**src/rtl/router_pkg.sv**
```systemverilog
// Shared types, default sizing and header decode for the N-port packet router.
package router_pkg;

  typedef enum logic [1:0] {
    IDLE    = 2'd0,
    PAYLOAD = 2'd1,
    DISCARD = 2'd2
  } state_e;

  localparam int unsigned N_PORTS_DEF    = 4;
  localparam int unsigned DATA_W_DEF     = 8;
  localparam int unsigned LEN_W_DEF      = 5;
  localparam int unsigned FIFO_DEPTH_DEF = 32;
  localparam int unsigned PKT_Q_DEF      = 4;

  // Destination addresses are 1-based; 0 and anything above the port count are rejected.
  function automatic logic dest_valid(input logic [31:0] hdr, input int unsigned n_ports);
    return (hdr >= 32'd1) && (hdr <= n_ports);
  endfunction

endpackage

```
**src/rtl/router_port_fifo.sv**
```systemverilog
// One output port: payload byte RAM with speculative/committed write pointers,
// a queue of committed packet lengths, and a drain engine that streams one
// packet per accepted proceed request.
module router_port_fifo
  import router_pkg::*;
#(
  parameter int unsigned DATA_W     = DATA_W_DEF,
  parameter int unsigned LEN_W      = LEN_W_DEF,
  parameter int unsigned FIFO_DEPTH = FIFO_DEPTH_DEF,
  parameter int unsigned PKT_Q      = PKT_Q_DEF
) (
  input  logic              clk,
  input  logic              reset,
  input  logic              start_i,
  input  logic              wr_en_i,
  input  logic [DATA_W-1:0] wr_data_i,
  input  logic              commit_i,
  input  logic [LEN_W-1:0]  commit_len_i,
  input  logic              rollback_i,
  input  logic              proceed_i,
  output logic              full_o,
  output logic              lq_full_o,
  output logic [DATA_W-1:0] data_out_o,
  output logic              data_valid_o,
  output logic [LEN_W-1:0]  newdata_len_o
);

  localparam int unsigned AW = $clog2(FIFO_DEPTH);
  localparam int unsigned PW = AW + 1;
  localparam int unsigned QA = $clog2(PKT_Q);
  localparam int unsigned QP = QA + 1;

  logic [DATA_W-1:0] mem_q [FIFO_DEPTH];
  logic [LEN_W-1:0]  lq_q  [PKT_Q];

  logic [PW-1:0]     spec_q, com_q, rd_q;
  logic [QP-1:0]     lq_wr_q, lq_rd_q;
  logic [LEN_W-1:0]  drain_q;
  logic [DATA_W-1:0] dout_q;
  logic              dv_q;

  logic [PW-1:0]     occ;
  logic [QP-1:0]     lq_occ;
  logic              lq_empty;
  logic [LEN_W-1:0]  head_len;
  logic              pop;

  // Occupancy counts uncommitted bytes too, so a packet in flight can never overrun unread data.
  assign occ       = spec_q - rd_q;
  assign full_o    = (occ == PW'(FIFO_DEPTH));
  assign lq_occ    = lq_wr_q - lq_rd_q;
  assign lq_full_o = (lq_occ == QP'(PKT_Q));
  assign lq_empty  = (lq_wr_q == lq_rd_q);
  assign head_len  = lq_q[lq_rd_q[QA-1:0]];
  assign pop       = proceed_i && (drain_q == '0) && !lq_empty;

  assign newdata_len_o = lq_empty ? '0 : head_len;
  assign data_out_o    = dout_q;
  assign data_valid_o  = dv_q;

  // Write side: speculative pointer advances per byte, committed pointer catches up on the last byte.
  always_ff @(posedge clk) begin
    if (reset) begin
      spec_q <= '0;
      com_q  <= '0;
    end else begin
      if (start_i || rollback_i) begin
        spec_q <= com_q;
      end else if (wr_en_i) begin
        spec_q <= spec_q + PW'(1);
      end
      if (commit_i) begin
        com_q <= spec_q + PW'(1);
      end
    end
  end

  // Payload RAM; contents are don't-care until covered by a committed length entry.
  always_ff @(posedge clk) begin
    if (wr_en_i) begin
      mem_q[spec_q[AW-1:0]] <= wr_data_i;
    end
  end

  // Length queue pointers; push on commit, pop on an accepted proceed, both allowed together.
  always_ff @(posedge clk) begin
    if (reset) begin
      lq_wr_q <= '0;
      lq_rd_q <= '0;
    end else begin
      if (commit_i) begin
        lq_wr_q <= lq_wr_q + QP'(1);
      end
      if (pop) begin
        lq_rd_q <= lq_rd_q + QP'(1);
      end
    end
  end

  // Length queue storage.
  always_ff @(posedge clk) begin
    if (commit_i) begin
      lq_q[lq_wr_q[QA-1:0]] <= commit_len_i;
    end
  end

  // Drain engine: drain_q holds the bytes still to be shown, including the one on data_out.
  always_ff @(posedge clk) begin
    if (reset) begin
      drain_q <= '0;
      dv_q    <= 1'b0;
      dout_q  <= '0;
      rd_q    <= '0;
    end else if (pop) begin
      drain_q <= head_len;
      dv_q    <= 1'b1;
      dout_q  <= mem_q[rd_q[AW-1:0]];
      rd_q    <= rd_q + PW'(1);
    end else if (drain_q > LEN_W'(1)) begin
      drain_q <= drain_q - LEN_W'(1);
      dout_q  <= mem_q[rd_q[AW-1:0]];
      rd_q    <= rd_q + PW'(1);
    end else if (drain_q == LEN_W'(1)) begin
      drain_q <= '0;
      dv_q    <= 1'b0;
      dout_q  <= '0;
    end
  end

endmodule

```
**src/rtl/packet_router_nport.sv**
```systemverilog
// N-port byte-stream packet router: header byte selects the output port,
// payload is written speculatively and committed or rolled back at the end.
//
//  state   | meaning
//  --------+-------------------------------------------------------------
//  IDLE    | outside a frame; bnd_plse marks the header byte
//  PAYLOAD | writing payload bytes to the selected port, counting length
//  DISCARD | packet rejected; swallow bytes until the closing bnd_plse
module packet_router_nport
  import router_pkg::*;
#(
  parameter int unsigned N_PORTS    = N_PORTS_DEF,
  parameter int unsigned DATA_W     = DATA_W_DEF,
  parameter int unsigned LEN_W      = LEN_W_DEF,
  parameter int unsigned FIFO_DEPTH = FIFO_DEPTH_DEF,
  parameter int unsigned PKT_Q      = PKT_Q_DEF
) (
  input  logic                      clk,
  input  logic                      reset,
  input  logic                      bnd_plse,
  input  logic [DATA_W-1:0]         data_in,
  output logic                      ack,
  output logic                      drop,
  input  logic [N_PORTS-1:0]        proceed,
  output logic [N_PORTS*DATA_W-1:0] data_out,
  output logic [N_PORTS-1:0]        data_valid,
  output logic [N_PORTS*LEN_W-1:0]  newdata_len
);

  localparam int unsigned PW = (N_PORTS > 1) ? $clog2(N_PORTS) : 1;
  localparam logic [LEN_W-1:0] LEN_MAX = '1;

  state_e            state_q, state_d;
  logic [PW-1:0]     dest_q, dest_d;
  logic [LEN_W-1:0]  count_q, count_d;
  logic              ack_q, ack_d;
  logic              drop_q, drop_d;

  logic [31:0]       hdr_ext;
  logic [PW-1:0]     hdr_idx;
  logic [LEN_W-1:0]  commit_len;

  logic [N_PORTS-1:0] start_v, wr_en_v, commit_v, rollback_v;
  logic [N_PORTS-1:0] full_v, lq_full_v;

  assign hdr_ext    = 32'(data_in);
  assign hdr_idx    = PW'(hdr_ext - 32'd1);
  assign commit_len = count_q + LEN_W'(1);

  assign ack  = ack_q;
  assign drop = drop_q;

  // Input FSM state, length count, destination and status pulse registers.
  always_ff @(posedge clk) begin
    if (reset) begin
      state_q <= IDLE;
      dest_q  <= '0;
      count_q <= '0;
      ack_q   <= 1'b0;
      drop_q  <= 1'b0;
    end else begin
      state_q <= state_d;
      dest_q  <= dest_d;
      count_q <= count_d;
      ack_q   <= ack_d;
      drop_q  <= drop_d;
    end
  end

  // Next-state and per-port write strobes. A rejected byte that also closes
  // the frame goes straight back to IDLE so the next header is not swallowed.
  always_comb begin
    state_d    = state_q;
    dest_d     = dest_q;
    count_d    = count_q;
    ack_d      = 1'b0;
    drop_d     = 1'b0;
    start_v    = '0;
    wr_en_v    = '0;
    commit_v   = '0;
    rollback_v = '0;
    case (state_q)
      IDLE: begin
        if (bnd_plse) begin
          if (dest_valid(hdr_ext, N_PORTS) && !lq_full_v[hdr_idx]) begin
            state_d          = PAYLOAD;
            dest_d           = hdr_idx;
            count_d          = '0;
            start_v[hdr_idx] = 1'b1;
          end else begin
            state_d = DISCARD;
          end
        end
      end
      PAYLOAD: begin
        if (full_v[dest_q] || (count_q == LEN_MAX)) begin
          rollback_v[dest_q] = 1'b1;
          if (bnd_plse) begin
            drop_d  = 1'b1;
            state_d = IDLE;
          end else begin
            state_d = DISCARD;
          end
        end else begin
          wr_en_v[dest_q] = 1'b1;
          count_d         = count_q + LEN_W'(1);
          if (bnd_plse) begin
            commit_v[dest_q] = 1'b1;
            ack_d            = 1'b1;
            state_d          = IDLE;
          end
        end
      end
      DISCARD: begin
        if (bnd_plse) begin
          drop_d  = 1'b1;
          state_d = IDLE;
        end
      end
      default: state_d = IDLE;
    endcase
  end

  for (genvar p = 0; p < N_PORTS; p++) begin : g_port
    router_port_fifo #(
      .DATA_W     (DATA_W),
      .LEN_W      (LEN_W),
      .FIFO_DEPTH (FIFO_DEPTH),
      .PKT_Q      (PKT_Q)
    ) u_fifo (
      .clk           (clk),
      .reset         (reset),
      .start_i       (start_v[p]),
      .wr_en_i       (wr_en_v[p]),
      .wr_data_i     (data_in),
      .commit_i      (commit_v[p]),
      .commit_len_i  (commit_len),
      .rollback_i    (rollback_v[p]),
      .proceed_i     (proceed[p]),
      .full_o        (full_v[p]),
      .lq_full_o     (lq_full_v[p]),
      .data_out_o    (data_out[p*DATA_W +: DATA_W]),
      .data_valid_o  (data_valid[p]),
      .newdata_len_o (newdata_len[p*LEN_W +: LEN_W])
    );
  end

endmodule

```
**config.mk**
```make
export PLATFORM = ihp-sg13g2
export DESIGN_NAME = packet_router_nport
export DESIGN_NICKNAME = d
export VERILOG_FILES = /design/src/rtl/router_pkg.sv /design/src/rtl/router_port_fifo.sv /design/src/rtl/packet_router_nport.sv
export SDC_FILE = /design/constraint.sdc
export NUM_CORES = 1
export LEC_CHECK = 0
export BUFFER_PORTS_ARGS = -buffer_cell sg13g2_buf_2
export CELL_PAD_IN_SITES_DETAIL_PLACEMENT = 2
export CELL_PAD_IN_SITES_GLOBAL_PLACEMENT = 2
export CORE_MARGIN = 25
export CORE_UTILIZATION = 44
export CTS_BUF_LIST = sg13g2_buf_4 sg13g2_buf_8
export DETAILED_ROUTE_END_ITERATION = 10
export GPL_TIMING_DRIVEN = 0
export HOLD_SLACK_MARGIN = 0.03
export PLACE_DENSITY_LB_ADDON = 0.1
export SYNTH_ARGS = -nofsm -noshare
export SYNTH_HDL_FRONTEND = slang
export SYNTH_HIERARCHICAL = 1
export SYNTH_SLANG_ARGS = --single-unit
```
**constraint.sdc**
```tcl
create_clock -name clk -period 2.1 [get_ports clk]
set_input_delay 0.21 -clock clk [delete_from_list [all_inputs] [get_ports clk]]
set_output_delay 0.21 -clock clk [all_outputs]
set_load 0.03 [all_outputs]
```
==> Implementation_results.wiki, run 1 <==
{| class="wikitable"
! Metric !! Value
|-
| Result of the run || complete, but fails checks
|-
| Violations in the final reports || fanout limit, setup timing
|-
| Number of buffers created by CTS || 211
|-
| Source of the worst hold timing path || reset
|-
| Crit Path Class || flop to flop
|-
| Peak-usage layer in the global routing report || Metal2
|-
| Number of buffer and inverter instances along the worst setup path || 6
|-
| Number of distinct library cells after synthesis || 42
|-
| Initial core utilization || 0.445
|-
| Per-cell via count in the routed design || 6.09
|-
| Reg-to-reg startpoint || g_port[0].u_fifo/spec_q[2]
|-
| Yosys warns || 7
|-
| Number of H-tree levels || 5
|-
| Detailed-route via count || 39200
|-
| Fmax || 425 MHz
|-
| Kind of end point of the critical path || flop
|-
| Headroom to the max-slew limit || 0.742
|-
| Setup slack of the critical path after layout || -255 ps
|-
| Leakage power figure || 8040 nW
|-
| Cells after Synth || 4432
|-
| Arrival time at the worst endpoint || 2730 ps
|-
| Pre-Repair DR Iteration Count || 5
|-
| GR Layer Usage Metal3 || 0.180
|-
| Insertion delay of the later-clocked pin in the worst-skew pair || 510 ps
|-
| Clock transition at the registers of the reported paths || 40 ps
|-
| Vias in the first global route || 43700
|-
| Vertical extent of the die || 554 um
|-
| Netlist area before placement || 112000 um2
|-
| Number of placement rows || 132
|-
| Top Ports || 73
|-
| Die ar. || 307000 um2
|-
| Layout cell share with drive strength beyond 1 || 0.145
|-
| Antenna violations before repair || 5
|-
| Power Density || 359 nW/um2
|-
| Critical Path Source || g_port[0].u_fifo/spec_q[2]
|-
| Crit-path max FO || 8
|-
| Max-Cap Viols || 0
|-
| Leftover overflow at the end of global routing || 0
|-
| Commonest cells after routing, fill and taps aside || tiehi, dfrbpq_1, mux2_1
|-
| Metal4 layer usage reported by global route || 0.00154
|-
| Root cell of the clock tree || buf_8
|-
| Number of max-fanout violations in the final report || 1
|-
| Worst hold path class || primary input to flop
|-
| Worst-margin pin slew || 647 ps
|-
| Final clock period utilization by the worst path || 1.12
|-
| Post-DP HPWL || 191 mm
|-
| Buffers added on ports || 68
|-
| Final core utilization || 0.537
|-
| Syn Area/Cell || 25.2 um2
|-
| DRC violations left || 0
|-
| CP peak stage delay || 240 ps
|-
| Pin count of the biggest net entering global routing || 17
|-
| Total count of hold-check failures in the final report || 0
|-
| Worst clock skew on the final layout || 22.1 ps
|-
| GR Metal2 Demand/Resource || 0.261
|-
| Drt first-iter violations || 1625
|-
| Most common cell after layout, fill and taps aside || tiehi
|-
| Area of the placeable core || 251000 um2
|-
| Synthesis-to-finish area growth || 20.7%
|-
| Clock tree from TritonCTS || done
|-
| Die X || 554 um
|-
| Combined global-route utilization of all metal layers || 0.109
|-
| Wire length of the first global-routing pass || 377 mm
|-
| Number of synthesized register bits || 1295
|-
| Sequential-to-total area share from yosys stat || 0.568
|-
| Tap cells || 0
|-
| Weighted congestion reported at the end of routability-driven placement || 0.449
|-
| Number of failing setup endpoints in the final timing report || 1088
|-
| RSZ-0062 raised after global routing || yes
|-
| Number of pins with negative max-slew slack in the final report || 0
|-
| Number of buffers on the longest clock path || 4
|-
| Startpoint Class || flop
|-
| Average routed wire per standard cell || 41.4 um
|-
| Sinks on the clock net || 1295
|-
| Critical path's top delay family || simple AND/OR/NAND/NOR gates
|-
| Worst path most repeated cell || buf_8
|-
| Total routed wirelength || 267 mm
|-
| Final critical-path required period || 2360 ps
|-
| Prevailing post-synth register cell || dfrbpq_1
|-
| Layout net count || 6457
|-
| Antenna Nets Post-Route || 0
|-
| Data required time of the worst path || 2470 ps
|-
| Worst supply voltage drop on vdd || 0.00871 V
|-
| Slowest CP cell || dfrbpq_2
|-
| Post-Route Setup TNS || -115910 ps
|-
| Worst Hold Slack || 81.3 ps
|-
| Filler Cells Inserted || 13900
|-
| Overall Power || 0.0483 W
|-
| Ordered list of cells on the worst path || buf_16 -> xor2_1 -> nor3_2 -> mux4_1 -> a21oi_2 -> nand2_2 -> buf_8 -> buf_8 -> nor2_2 -> nor2b_2 -> nand2b_1 -> buf_8 -> buf_8 -> nor2_2 -> buf_8 -> mux2_1
|}
cells in the mapped netlist (6+ instances only):
| library cell | number | area [um2] |
|---|---|---|
| a21o_1 | 9 | 114 |
| a21oi_1 | 83 | 753 |
| a21oi_2 | 6 | 87.1 |
| a221oi_1 | 7 | 102 |
| a22oi_1 | 28 | 304 |
| and2_1 | 43 | 390 |
| and3_1 | 17 | 216 |
| buf_1 | 212 | 1540 |
| buf_2 | 183 | 1660 |
| buf_4 | 47 | 682 |
| buf_8 | 30 | 708 |
| dfrbpq_1 | 1295 | 63400 |
| inv_1 | 42 | 229 |
| mux2_1 | 1189 | 21600 |
| mux4_1 | 284 | 10800 |
| nand2_1 | 127 | 922 |
| nand2b_1 | 35 | 318 |
| nand3_1 | 98 | 889 |
| nand3b_1 | 16 | 203 |
| nand4_1 | 25 | 272 |
| nor2_1 | 273 | 1980 |
| nor2b_1 | 40 | 363 |
| nor3_1 | 48 | 435 |
| nor3_2 | 7 | 114 |
| nor4_1 | 24 | 261 |
| o21ai_1 | 76 | 689 |
| or2_1 | 28 | 254 |
| or3_1 | 16 | 203 |
| xnor2_1 | 62 | 900 |
| xor2_1 | 47 | 682 |
tightest hold or removal path: cells and delay by family:
family	cells	cell delay (ps)
and+or+nand+nor	2	170
buffers and inverters	1	160
what timing repair did:
action                     4_1_cts  5_1_grt
hold buffers                     5        0
pin swaps                       83       73
gates resized for setup        522      240
setup endpoints to repair     1199     1194
hold endpoints to repair        13        0
setup buffers                  148      113
flip-flops by register name (all words and copies together), names as in the netlist, named ones only:
register	cells
g_port.u_fifo/mem_q	1024
g_port.u_fifo/lq_q	80
g_port.u_fifo/data_out_o	32
g_port.u_fifo/com_q	24
g_port.u_fifo/rd_q	24
g_port.u_fifo/spec_q	24
g_port.u_fifo/drain_q	20
g_port.u_fifo/lq_rd_q	12
g_port.u_fifo/lq_wr_q	12
count_q	5
g_port.u_fifo/data_valid_o	4
dest_q	2
state_q	2
ack	1
drop	1
cell type report:
type	count	area, um2	share of cell area
sequential	1295	63500	0.471
buffer	432	6190	0.0460
clock inverter	1	5.44	0.0000404
timing repair buffer	549	6400	0.0475
clock buffer	213	5020	0.0373
inverter	45	299	0.00222
tie	1295	9400	0.0698
multi-input combinational	2613	43900	0.326
antenna	1	5.44	0.0000404
layer usage:
metal / vias to the layer above / routed length (um)
Metal4: 10 / 2890
Metal2: 18900 / 145000
Metal1: 20000 / -
Metal5: - / 84
Metal3: 303 / 119000
worst paths after layout:
kind	end	slack (ps)	cells after the start
setup reg to reg	g_port[3].u_fifo/mem_q[12][4]	-260	16
setup / recovery	g_port[3].u_fifo/mem_q[12][4]	-260	16
hold reg to reg	g_port[2].u_fifo/data_out_o[1]	280	2
hold / removal	g_port[1].u_fifo/drain_q[0]	80	3
metrics by stage:
step | instance area (um2) | cells | setup slack (ps)
6_report | 135000 | 6444 | -255
5_1_grt | 135000 | 6443 | -397
4_1_cts | 133000 | 6370 | -222
3_5_place_dp | 123000 | 6033 | -1220
3_3_place_gp | 122000 | 5790 | -721
2_1_floorplan | 121000 | 5722 | 38.1
report_power, final:
| part | internal (W) | switching, W |
|---|---|---|
| Combinational | 0.000217 | 0.000741 |
| Sequential | 0.0334 | 0.0000484 |
| Clock | 0.00749 | 0.00642 |
| Total | 0.0411 | 0.00721 |
cells by family (layout without fill, tap and decap cells):
kind of cell | count (synthesis) | after routing | share of synthesized area
xor gates and xnor gates | 109 | 109 | 0.0142
other | 5 | 1296 | 0.000325
DFF | 1295 | 1295 | 0.568
AOI/OAI and AO/OA | 209 | 209 | 0.0184
buffers and inverters | 519 | 1240 | 0.0442
and+or+nand+nor | 821 | 821 | 0.0641
muxes | 1474 | 1474 | 0.290
Note: power is estimated with default switching activity, not from simulation.
==> run 2, diff against run 1 <==
- CORE_UTILIZATION: 44 -> 45
- clock period: 2.1 -> 2.6 ns (I/O delays scaled with it)
==> Implementation_results.wiki, run 2 (synthesis results as in run 1) <==
{| class="wikitable"
! Metric !! Value
|-
| Result of the run || complete, but fails checks
|-
| Violations in the final reports || fanout limit
|-
| Worst clock skew on the final layout || 22.2 ps
|-
| Largest register FFs || 1024
|-
| Number of H-tree levels || 5
|-
| Combined global-route utilization of all metal layers || 0.108
|-
| Source of the worst hold timing path || reset
|-
| Drt first-iter violations || 1501
|-
| Insertion delay of the later-clocked pin in the worst-skew pair || 510 ps
|-
| Sequential Area || 63400 um2
|-
| Arrival time at the worst endpoint || 2850 ps
|-
| Worst-margin pin slew || 675 ps
|-
| Top Ports || 73
|-
| Worst hold path class || primary input to flop
|-
| Antenna Nets Post-Route || 0
|-
| Wire length of the first global-routing pass || 369 mm
|-
| Commonest cells after routing, fill and taps aside || dfrbpq_1, tiehi, mux2_1
|-
| Inst Count DP || 6034
|-
| Die ar. || 300000 um2
|-
| Number of buffers on the longest clock path || 4
|-
| Area of the placeable core || 246000 um2
|-
| Vias in the first global route || 42600
|-
| Clock transition at the registers of the reported paths || 40 ps
|-
| Worst Hold Slack || 100 ps
|-
| Max-Cap Viols || 0
|-
| Number of max-fanout violations in the final report || 2
|-
| Kind of end point of the critical path || flop
|-
| Average routed wire per standard cell || 40.7 um
|-
| Synthesis-to-finish area growth || 16.6%
|-
| Amount of wire on Metal4 after detailed routing || 2.34 mm
|-
| DRC violations left || 0
|-
| Weighted congestion reported at the end of routability-driven placement || 0.456
|-
| Layout net count || 6307
|-
| Pin count of the biggest net entering global routing || 17
|-
| Capture endpoint of the worst hold path || g_port[1].u_fifo/drain_q[0]
|-
| Number of buffers created by CTS || 211
|-
| Vertical extent of the die || 548 um
|-
| Data required time of the worst path || 2970 ps
|-
| Initial core utilization || 0.453
|-
| Finished Layout Cells || 6302
|-
| Clock tree from TritonCTS || done
|-
| Worst supply voltage drop on vdd || 0.00802 V
|-
| Metal2 wire length || 138 mm
|-
| Reg-to-reg startpoint || g_port[2].u_fifo/spec_q[2]
|-
| Total count of hold-check failures in the final report || 0
|-
| Reg2reg setup slack || 120 ps
|-
| Die X || 548 um
|-
| Number of placement rows || 131
|-
| Fmax || 404 MHz
|-
| Power Density || 300 nW/um2
|-
| Leakage power figure || 7900 nW
|-
| Overall Power || 0.0390 W
|-
| Antenna violations before repair || 5
|-
| Total routed wirelength || 256 mm
|-
| Cell depth of the worst flop-to-flop path || 17
|-
| Crit-path max FO || 8
|-
| Post-route cell area || 130000 um2
|-
| Crit Path Class || flop to flop
|-
| Sinks on the clock net || 1295
|-
| Multi-input logic area || 43500 um2
|-
| Buffers added on ports || 68
|-
| Detailed-route via count || 38300
|-
| Number of failing setup endpoints in the final timing report || 0
|-
| Number of pins with negative max-slew slack in the final report || 0
|-
| Tap cells || 0
|-
| Post-DP HPWL || 191 mm
|-
| Destination of the worst register-to-register timing path || g_port[3].u_fifo/mem_q[5][3]
|-
| Layout cell share with drive strength beyond 1 || 0.110
|-
| Root cell of the clock tree || buf_8
|-
| Final clock period utilization by the worst path || 0.953
|-
| Startpoint Class || flop
|-
| Filler Cells Inserted || 13800
|-
| Area of placed instances || 123000 um2
|-
| Headroom to the max-slew limit || 0.731
|-
| Per-cell via count in the routed design || 6.07
|-
| Metal3 routed WL || 116 mm
|-
| Hold Path Cell Cnt || 3
|-
| Final critical-path required period || 2480 ps
|-
| Pre-Repair DR Iteration Count || 5
|-
| Leftover overflow at the end of global routing || 0
|}
-- run 2: cell count changes in the layout (fill, tap and decap cells not counted), sizes merged --
cell	previous run	this run
buf	1189	1039
antennanp	1	9
-- run 2: how the worst max path moves through the flow --
stage                                         end                        from
floorplan            g_port[0].u_fifo/mem_q[0][0]  g_port[3].u_fifo/spec_q[2]
global placement     g_port[3].u_fifo/mem_q[3][6]  g_port[3].u_fifo/spec_q[2]
detailed placement   g_port[3].u_fifo/mem_q[3][6]  g_port[3].u_fifo/spec_q[2]
CTS                 g_port[0].u_fifo/mem_q[22][1]  g_port[2].u_fifo/spec_q[2]
global route        g_port[3].u_fifo/mem_q[18][1]  g_port[2].u_fifo/spec_q[2]
finish               g_port[3].u_fifo/mem_q[5][3]  g_port[2].u_fifo/spec_q[2]
-- run 2: per-stage QoR --
stage	utilization	setup TNS [ps]	setup slack, ps
floorplan	-	0	538
global placement	0.494	-81430	-333
detailed placement	0.501	-618130	-799
CTS	0.525	0	0.340
global route	0.528	-392	-36.4
finish	0.528	0	123
-- run 2: power breakdown --
part           total (W)  internal (W)  switching [W]
clock             0.0113       0.00605        0.00520
sequential        0.0270        0.0270      0.0000404
combinational   0.000754      0.000174       0.000579
-- run 2: critical path, stage by stage (launching register included) --
cell	delay [ps]
dfrbpq_1	170
buf_2	110
buf_8	90
buf_8	80
xnor2_1	90
nand4_1	70
nor3_2	80
mux4_1	220
a21oi_2	80
nand2_2	70
buf_4	100
buf_8	90
nor2_2	180
nand2_1	130
or2_2	220
nor2_1	110
buf_2	250
mux2_1	210
-- run 2: layout make-up --
| class | count | area share |
|---|---|---|
| multi-input combinational | 2613 | 0.334 |
| clock inverter | 1 | 0.0000418 |
| antenna | 9 | 0.000377 |
| timing repair buffer | 375 | 0.0261 |
| tie | 1295 | 0.0722 |
| clock buffer | 213 | 0.0386 |
| inverter | 45 | 0.00212 |
| sequential | 1295 | 0.488 |
| buffer | 456 | 0.0388 |
-- run 2: routing by layer --
metal,up-vias,part of all wire,GRT usage
Metal1,19600,-,-
Metal2,18300,0.54,0.259
Metal3,320,0.45,0.179
Metal4,0,0.0091,0.000408
Metal5,-,0,0
-- run 2: repair_timing --
action	CTS	global route
setup endpoints to repair	1171	1128
hold buffers	5	0
hold endpoints to repair	10	0
pin swaps	27	17
resized for setup	107	93
setup buffers	40	18
==> run 3, diff against run 2 <==
- ABC_AREA: not set -> 1
- CORE_UTILIZATION: 45 -> 43
==> Implementation_results.wiki, run 3 <==
{| class="wikitable"
! Metric !! Value
|-
| Result of the run || complete, but fails checks
|-
| Violations in the final reports || fanout limit
|-
| Leftover overflow at the end of global routing || 0
|-
| Worst hold path class || primary input to flop
|-
| Total routed wirelength || 373 mm
|-
| Per-cell via count in the routed design || 6.03
|-
| Relative contribution of combinational cells to total power || 0.133
|-
| Weighted congestion reported at the end of routability-driven placement || 0.504
|-
| Pre-Repair DR Iteration Count || 5
|-
| Die X || 572 um
|-
| Area share of the largest cell type after synthesis || 0.542
|-
| Kind of end point of the critical path || flop
|-
| Vias in the first global route || 62000
|-
| Combined global-route utilization of all metal layers || 0.142
|-
| Clock group share of total power || 0.271
|-
| Number of pins with negative max-slew slack in the final report || 0
|-
| Detailed-route via count || 60000
|-
| Area of the placeable core || 270000 um2
|-
| Worst clock skew on the final layout || 31.5 ps
|-
| Number of buffer and inverter instances along the worst setup path || 7
|-
| Top Ports || 73
|-
| Inst Count DP || 9544
|-
| Ordered list of cells on the worst path || buf_2 -> buf_1 -> inv_1 -> buf_2 -> buf_1 -> buf_2 -> buf_1 -> nand3_1 -> nand3_1 -> nand3_1 -> nand3_1 -> a21oi_2
|-
| Most numerous cell in the Yosys netlist || nand2_1
|-
| Sinks on the clock net || 1295
|-
| Initial core utilization || 0.434
|-
| Headroom to the max-slew limit || 0.724
|-
| Netlist area before placement || 117000 um2
|-
| Overall Power || 0.0423 W
|-
| Leading post-synthesis cells by cell area || dfrbpq_1, nand2_1, o21ai_1
|-
| Tap cells || 0
|-
| Layout net count || 9963
|-
| Commonest cells after routing, fill and taps aside || nand2_1, dfrbpq_1, tiehi
|-
| Layout cell share with drive strength beyond 1 || 0.104
|-
| Number of distinct library cells after synthesis || 37
|-
| Arrival time at the worst endpoint || 2850 ps
|-
| Number of synthesized register bits || 1295
|-
| DRC violations left || 0
|-
| Crit Path Class || flop to flop
|-
| Number of failing setup endpoints in the final timing report || 0
|-
| Clock transition at the registers of the reported paths || 30 ps
|-
| Fmax || 404 MHz
|-
| Worst-margin pin slew || 691 ps
|-
| Worst supply voltage drop on vdd || 0.0100 V
|-
| Sequential cell fraction of total power || 0.596
|-
| Internal power summed over all cells || 0.0327 W
|-
| Synthesis-to-finish area growth || 17.6%
|-
| Number of max-fanout violations in the final report || 1
|-
| Vertical extent of the die || 572 um
|-
| Drt first-iter violations || 4034
|-
| CP peak stage delay || 340 ps
|-
| Area of placed instances || 131000 um2
|-
| Worst path most repeated cell || nand3_1
|-
| Antenna Nets Post-Route || 0
|-
| Wire length of the first global-routing pass || 527 mm
|-
| Worst Hold Slack || 125 ps
|-
| Finished Layout Cells || 9949
|-
| # diodes || 0
|-
| Slowest CP cell || buf_1
|-
| Post-synth top cells || nand2_1, dfrbpq_1, o21ai_1, nand3_1, inv_1
|-
| Startpoint Class || flop
|-
| Crit-path max FO || 8
|-
| Reported net switching power || 0.00965 W
|-
| Prevailing post-synth register cell || dfrbpq_1
|-
| Most common cell after layout, fill and taps aside || nand2_1
|-
| Yosys warns || 7
|-
| Leakage power figure || 8730 nW
|-
| Insertion delay of the later-clocked pin in the worst-skew pair || 520 ps
|-
| Clock tree from TritonCTS || done
|-
| Final critical-path required period || 2470 ps
|-
| Max-Cap Viols || 0
|-
| Cells after Synth || 7703
|-
| Critical path's top delay family || buffers and inverters
|-
| Average routed wire per standard cell || 37.5 um
|-
| Buffers added on ports || 72
|-
| Switching part of the total power || 0.228
|-
| Power Density || 307 nW/um2
|-
| Data required time of the worst path || 2980 ps
|-
| Number of buffers created by CTS || 211
|-
| Filler Cells Inserted || 17700
|-
| Post-DP HPWL || 290 mm
|-
| Number of H-tree levels || 5
|-
| Total count of hold-check failures in the final report || 0
|-
| Largest register FFs || 1024
|-
| Final clock period utilization by the worst path || 0.951
|-
| Sequential-to-total area share from yosys stat || 0.542
|-
| Number of placement rows || 137
|-
| Post-route cell area || 138000 um2
|-
| Number of buffers on the longest clock path || 4
|-
| Antenna violations before repair || 4
|-
| Cell taking the most area after synthesis || dfrbpq_1
|-
| Syn Area/Cell || 15.2 um2
|-
| Pin count of the biggest net entering global routing || 17
|-
| Root cell of the clock tree || buf_8
|-
| Die ar. || 327000 um2
|}
==> run 3: cell count changes after synthesis, moves of 260 or more <==
cell      previous run  this run
inv_1               42       582
mux2_1            1189        10
o21ai_1             76      1203
mux4_1             284         0
nand2b_1            35       295
nand2_1            127      1935
nand3_1             98       733
==> run 3: per-layer routing <==
layer | GRT usage | up-vias | routed length, um
Metal2 | 0.341 | 29000 | 191000
Metal3 | 0.230 | 1659 | 165000
Metal5 | 0.000298 | - | 685
Metal4 | 0.00815 | 62 | 16200
Metal1 | - | 29300 | -
==> run 3: worst paths after layout <==
check	from	to	slack [ps]	depth (start not counted)
worst max-delay path	flop	g_port[0].u_fifo/data_out_o[5]	130	12
worst min-delay path	bnd_plse	state_q[0]	120	4
worst max register to register	flop	g_port[0].u_fifo/data_out_o[5]	130	12
worst min register to register	g_port[1].u_fifo/mem_q[30][7]	g_port[1].u_fifo/mem_q[30][7]	290	2
==> run 3: cell type report <==
class / count / area (um2) / area share
sequential: 1295 / 63400 / 0.461
timing repair buffer: 747 / 6000 / 0.0435
buffer: 521 / 4930 / 0.0358
clock inverter: 1 / 5.44 / 0.0000395
multi-input combinational: 5251 / 45400 / 0.330
inverter: 626 / 3530 / 0.0256
tie: 1295 / 9400 / 0.0682
clock buffer: 213 / 5020 / 0.0365
==> run 3: worst reg2reg max path, stage by stage, from the launching register on <==
cell	delay (ps)
dfrbpq_1	210
buf_2	130
buf_1	200
inv_1	120
buf_2	130
buf_1	320
buf_2	220
buf_1	340
nand3_1	180
nand3_1	110
nand3_1	160
nand3_1	160
a21oi_2	80
==> run 3: cell families (layout without fill, tap and decap cells) <==
| kind of cell | after synthesis | after routing | synth area share |
|---|---|---|---|
| other cells | 5 | 1295 | 0.000310 |
| simple gates | 3657 | 3657 | 0.258 |
| xor+xnor | 56 | 56 | 0.00694 |
| flops | 1295 | 1295 | 0.542 |
| mux | 10 | 10 | 0.00155 |
| buf+inv | 1152 | 2108 | 0.0713 |
| compound gates | 1528 | 1528 | 0.121 |
==> run 3: power by group through the flow <==
| stage | sequential (W) | combinational, W | clock [W] |
|---|---|---|---|
| after floorplan | 0.0256 | 0.00283 | 0 |
| after global placement | 0.0255 | 0.00496 | 0 |
| after detailed placement | 0.0255 | 0.00543 | 0 |
| after CTS | 0.0253 | 0.00547 | 0.0115 |
| after global routing | 0.0253 | 0.00606 | 0.0122 |
| final | 0.0253 | 0.00563 | 0.0115 |
==> run 3: per-stage QoR <==
stage,setup TNS [ps],setup WS (ps),util
after global placement,-246460,-555,0.471
after global routing,-389,-55.9,0.510
after detailed placement,-475310,-822,0.484
after CTS,0,4.14,0.504
after floorplan,0,627,-
final,0,128,0.510
==> run 3: what timing repair did <==
item                       4_1_cts  5_1_grt
hold endpoints to repair         6        0
pin swaps                        2        7
setup buffers                   16      174
resized for setup               38      170
hold buffers                     5        0
setup endpoints to repair     1138      885
